$ cat src/rtl/branch_target_buffer.sv
// Direct-mapped branch target buffer with 2-bit saturating counters and
// saturating hit/mispredict statistics; lookup is combinational, update is clocked.
module branch_target_buffer #(
    parameter int INDEX_BITS = 4,
    parameter int TAG_BITS   = 26,
    parameter int STAT_WIDTH = 16
) (
    input  logic                  Clk,
    input  logic                  Reset_n,
    input  logic [31:0]           Fetch_PC,
    input  logic                  Fetch_Valid,
    output logic                  BTB_Hit,
    output logic [1:0]            branchPredict,
    output logic                  Predict_Taken,
    output logic [31:0]           Predicted_PC,
    input  logic                  Update_Valid,
    input  logic [31:0]           Update_PC,
    input  logic                  Update_Taken,
    input  logic [31:0]           Update_Target,
    input  logic                  Update_Mispredict,
    output logic [STAT_WIDTH-1:0] Hit_Count,
    output logic [STAT_WIDTH-1:0] Mispredict_Count
);

    localparam int ENTRIES = 2 ** INDEX_BITS;

    logic                valid_q  [ENTRIES];
    logic [TAG_BITS-1:0] tag_q    [ENTRIES];
    logic [31:0]         target_q [ENTRIES];
    logic [1:0]          ctr_q    [ENTRIES];

    logic [INDEX_BITS-1:0] fetch_idx;
    logic [TAG_BITS-1:0]   fetch_tag;
    logic [INDEX_BITS-1:0] upd_idx;
    logic [TAG_BITS-1:0]   upd_tag;
    logic                  upd_hit;
    logic                  unused_bits;

    assign fetch_idx   = Fetch_PC[INDEX_BITS+1:2];
    assign fetch_tag   = Fetch_PC[31:INDEX_BITS+2];
    assign upd_idx     = Update_PC[INDEX_BITS+1:2];
    assign upd_tag     = Update_PC[31:INDEX_BITS+2];
    assign upd_hit     = valid_q[upd_idx] && (tag_q[upd_idx] == upd_tag);
    assign unused_bits = ^{Fetch_PC[1:0], Update_PC[1:0]};

    // Lookup reads only registered array state, so an update in the same cycle
    // becomes visible on the following cycle.
    always_comb begin
        BTB_Hit       = 1'b0;
        branchPredict = 2'b01;
        Predict_Taken = 1'b0;
        Predicted_PC  = Fetch_PC + 32'd4;
        if (valid_q[fetch_idx] && (tag_q[fetch_idx] == fetch_tag)) begin
            BTB_Hit       = 1'b1;
            branchPredict = ctr_q[fetch_idx];
            Predict_Taken = ctr_q[fetch_idx][1];
            if (ctr_q[fetch_idx][1]) begin
                Predicted_PC = target_q[fetch_idx];
            end
        end
    end

    always_ff @(posedge Clk) begin
        if (!Reset_n) begin
            // NOTE: the whole array is cleared here because a reset must flush
            // every prediction; this forces flops rather than an SRAM macro.
            for (int i = 0; i < ENTRIES; i++) begin
                valid_q[i]  <= 1'b0;
                tag_q[i]    <= '0;
                target_q[i] <= '0;
                ctr_q[i]    <= 2'b01;
            end
            Hit_Count        <= '0;
            Mispredict_Count <= '0;
        end else begin
            if (Update_Valid) begin
                if (upd_hit) begin
                    if (Update_Taken) begin
                        target_q[upd_idx] <= Update_Target;
                        if (ctr_q[upd_idx] != 2'b11) begin
                            ctr_q[upd_idx] <= ctr_q[upd_idx] + 2'd1;
                        end
                    end else if (ctr_q[upd_idx] != 2'b00) begin
                        ctr_q[upd_idx] <= ctr_q[upd_idx] - 2'd1;
                    end
                end else if (Update_Taken) begin
                    valid_q[upd_idx]  <= 1'b1;
                    tag_q[upd_idx]    <= upd_tag;
                    target_q[upd_idx] <= Update_Target;
                    ctr_q[upd_idx]    <= 2'b10;
                end
            end
            if (Fetch_Valid && BTB_Hit && (Hit_Count != '1)) begin
                Hit_Count <= Hit_Count + STAT_WIDTH'(1);
            end
            if (Update_Valid && Update_Mispredict && (Mispredict_Count != '1)) begin
                Mispredict_Count <= Mispredict_Count + STAT_WIDTH'(1);
            end
        end
    end

endmodule

$ cat config.mk
export PLATFORM = ihp-sg13g2
export DESIGN_NAME = branch_target_buffer
export DESIGN_NICKNAME = d
export VERILOG_FILES = /design/src/rtl/branch_target_buffer.sv
export SDC_FILE = /design/constraint.sdc
export NUM_CORES = 2
export LEC_CHECK = 0
export BUFFER_PORTS_ARGS = -buffer_cell sg13g2_buf_1
export CORE_MARGIN = 20
export CORE_UTILIZATION = 60
export DETAILED_ROUTE_END_ITERATION = 6
export PLACE_DENSITY = 0.8
export SYNTH_ARGS = -nofsm -noshare
export SYNTH_HDL_FRONTEND = slang
export SYNTH_SLANG_ARGS = --single-unit
$ cat constraint.sdc
create_clock -name Clk -period 8 [get_ports Clk]
set_input_delay 1.6 -clock Clk [delete_from_list [all_inputs] [get_ports Clk]]
set_output_delay 1.6 -clock Clk [all_outputs]
set_load 0.03 [all_outputs]
==> out/results.tsv <==
stage	metric	value	unit
placement	dpl-instance-area	109000	um2
detailed_routing	wl_per_cell	34.9	um
power_and_ir_drop	power_switching	1.98	mW
cells_and_area	final_area	117000	um2
synthesis	ys_seq_area_frac	0.485	
critical_path	worstPathArrival	5.58	ns
synthesis	yosysWarnings	1	
sta	finalSetupViolCount	0	
critical_path	path_class	in -> out	
synthesis	synth_commonest_cells	dfrbpq_1, nand2_1, o21ai_1	
sta	fmax	0.139	GHz
status	violations	fanout limit	
die	io_pins	170	
synthesis	syn_area_per_cell	20.3	um2
detailed_routing	viasPerCell	6.54	
synthesis	netlist_area	102000	um2
global_route	grt_pass1_wl	332000	um
power_and_ir_drop	peakVddDrop	1.95	mV
cells_and_area	drive_gt1_frac	0.0312	
cells_and_area	final_cells	6437	
global_route	grt_max_degree	17	
sta	tightest_slew	0.782	ns
die	num_rows	108	
cts	cts_buffer_depth	4	
detailed_routing	wl_metal4	11400	um
power_and_ir_drop	sw_frac_of_total	0.160	
cells_and_area	seqCellArea	49400	um2
detailed_routing	vias	42100	
die	die_y	452	um
cts	cts_resized	0	
power_and_ir_drop	totalPowerFinal	12.4	mW
status	status	finished, violations left	
die	initial_utilization	0.606	
cells_and_area	n_fill_cell	7090	
detailed_routing	wl	225000	um
sta	finalClockSkew	0.0128	ns
critical_path	crit_path_end_kind	output port	
cts	cts_buffers	175	
synthesis	synth_seq_cells	1008	
critical_path	cp_max_fo	8	
cts	cts_root_buffer	buf_16	
sta	finalHoldViolCount	0	
sta	rsz0062_at_grt	no	
global_route	track_usage	0.139	
critical_path	cp-start-kind	input pin	
synthesis	synth_cell_types	37	
job	drv_cap	0	
sta	setup_tns	0	ns
cts	cts.reportedPaths.clkPinSlew	0.02	ns
synthesis	synth_cells	5011	
sta	drv_slew	0	
cts	hold_buffers	0	
die	die-area	204000	um2
cells_and_area	multiInputGateArea	45800	um2
detailed_routing	antenna_left	0	
synthesis	synth.most_common_cell	dfrbpq_1	
synthesis	synth-main-ff-cell	dfrbpq_1	
min_path	hold_path_class	reg -> reg	
synthesis	yosys.area.top_type	dfrbpq_1	
placement	dp_hpwl	168000	um
power_and_ir_drop	seq_power_share	0.556	
die	core	168000	um2
placement	port_buffers	167	
sta	drv_fanout	1	
global_route	grt_overflow	0	
cts	htreeDepth	5	
synthesis	synth_area_leaders	dfrbpq_1, mux4_1, mux2_1	
die	chipWidth	452	um
global_route	grt_pass1_vias	42500	
detailed_routing	dr.pass1.iters	5	
power_and_ir_drop	p_per_area	106	nW/um2
detailed_routing	route.metal3.wl	101000	um
sta	maxSlewHeadroom	0.688	
detailed_routing	wl_metal2	112000	um
cts	clock-sinks	1008	
critical_path	r2r_slack	4.25	ns
cts	cts_tree	built	
die	tapCellCount	0	
cells_and_area	fin_nets	6539	
detailed_routing	drc	0	
cts	postCtsSetupBuffers	0	
sta	fin_ws	0.825	ns
critical_path	cp_data_required_time	6.40	ns
global_route	antenna_found_initial	0	
detailed_routing	drt_iter0_drc	2929	
synthesis	yosysTopAreaCellShare	0.485	
cts	insertion_delay	0.41	ns
placement	placed_cells	6260	
power_and_ir_drop	leakage	3960	nW
placement	gp_congestion	0.526	
sta	period_share	0.897	
sta	period_minus_slack	7.18	ns
power_and_ir_drop	power.share.clock	0.390	
power_and_ir_drop	p_int	10.4	mW
power_and_ir_drop	p_comb_frac	0.054	
placement	place_ws	0.777	ns
cells_and_area	antenna_cells	0	
cells_and_area	synthToLayoutAreaGrowth	15.0	%
[logic make-up (layout without fill, tap and decap cells)]
kind of cell / count (synthesis) / in the layout / synth area share
multiplexers: 910 / 910 / 0.241
XOR/XNOR: 103 / 103 / 0.0147
AND/OR/NAND/NOR: 1648 / 1648 / 0.135
buffers and inverters: 679 / 1098 / 0.0650
flip-flops: 1008 / 1008 / 0.485
other: 1 / 1008 / 0.0000713
AO/OA/AOI/OAI: 662 / 662 / 0.0599
[cell type report]
type / count / area share
Clock buffer: 177 / 0.0685
Inverter: 101 / 0.00471
Multi-Input combinational cell: 3323 / 0.391
Sequential cell: 1008 / 0.422
Tie cell: 1008 / 0.0625
Timing Repair Buffer: 820 / 0.0514
[sequential cells by signal, summed over array words and instances, names as in the netlist]
| signal | count |
|---|---|
| ctr_q | 32 |
| target_q | 512 |
| Mispredict_Count | 16 |
| Hit_Count | 16 |
| tag_q | 416 |
| valid_q | 16 |
[metrics by stage]
stage                util  hold slack (ns)
CTS                 0.697            0.287
finish              0.697            0.286
detailed placement  0.650            0.279
global route        0.697            0.298
global placement    0.650            0.275
floorplan               -            0.266
[worst paths after layout]
path,from,endpoint,cells after the start
min,target_q[0][20]$_SDFFCE_PN0P_,target_q[0][20]$_SDFFCE_PN0P_,2
max reg2reg,tag_q[1][1]$_SDFFCE_PN0P_,tag_q[7][3]$_SDFFCE_PN0P_,13
max,Fetch_PC[2],Predicted_PC[24],16
min reg2reg,target_q[0][20]$_SDFFCE_PN0P_,target_q[0][20]$_SDFFCE_PN0P_,2
[critical path, stage by stage]
cell     delay, ns
buf_1         0.26
buf_2         0.30
buf_1         0.38
mux4_1        0.34
mux2_1        0.13
mux2_1        0.20
xnor2_1       0.11
nand4_1       0.13
nor4_1        0.60
nand2_1       0.26
nor2b_1       0.46
buf_8         0.22
buf_1         0.18
nand2_1       0.08
o21ai_1       0.09
buf_1         0.21
[layer usage]
metal	track usage	up-vias	share of wire
Metal5	0.0000831	-	0.0011
Metal4	0.00651	40	0.051
Metal3	0.226	1507	0.45
Metal2	0.335	19900	0.50
Metal1	-	20600	-
[layout by cell type, fill, tap and decap left out, types with 100 or more instances in the layout]
| cell type | count |
|---|---|
| nand2_1 | 722 |
| inv_1 | 100 |
| dfrbpq_1 | 1008 |
| tiehi | 1008 |
| mux2_1 | 508 |
| mux4_1 | 402 |
| buf_1 | 802 |
| buf_16 | 177 |
| nand3_1 | 272 |
| and2_1 | 406 |
| o21ai_1 | 618 |
[power groups by stage]
stage	clock network [mW]	registers [mW]	logic, mW
final	4.83	6.88	0.663
after global routing	5.00	6.88	0.702
after CTS	4.81	6.88	0.644
after detailed placement	0	6.94	0.640
after global placement	0	6.94	0.634
after floorplan	0	6.93	0.523
Power figures use the tool's default switching activity.
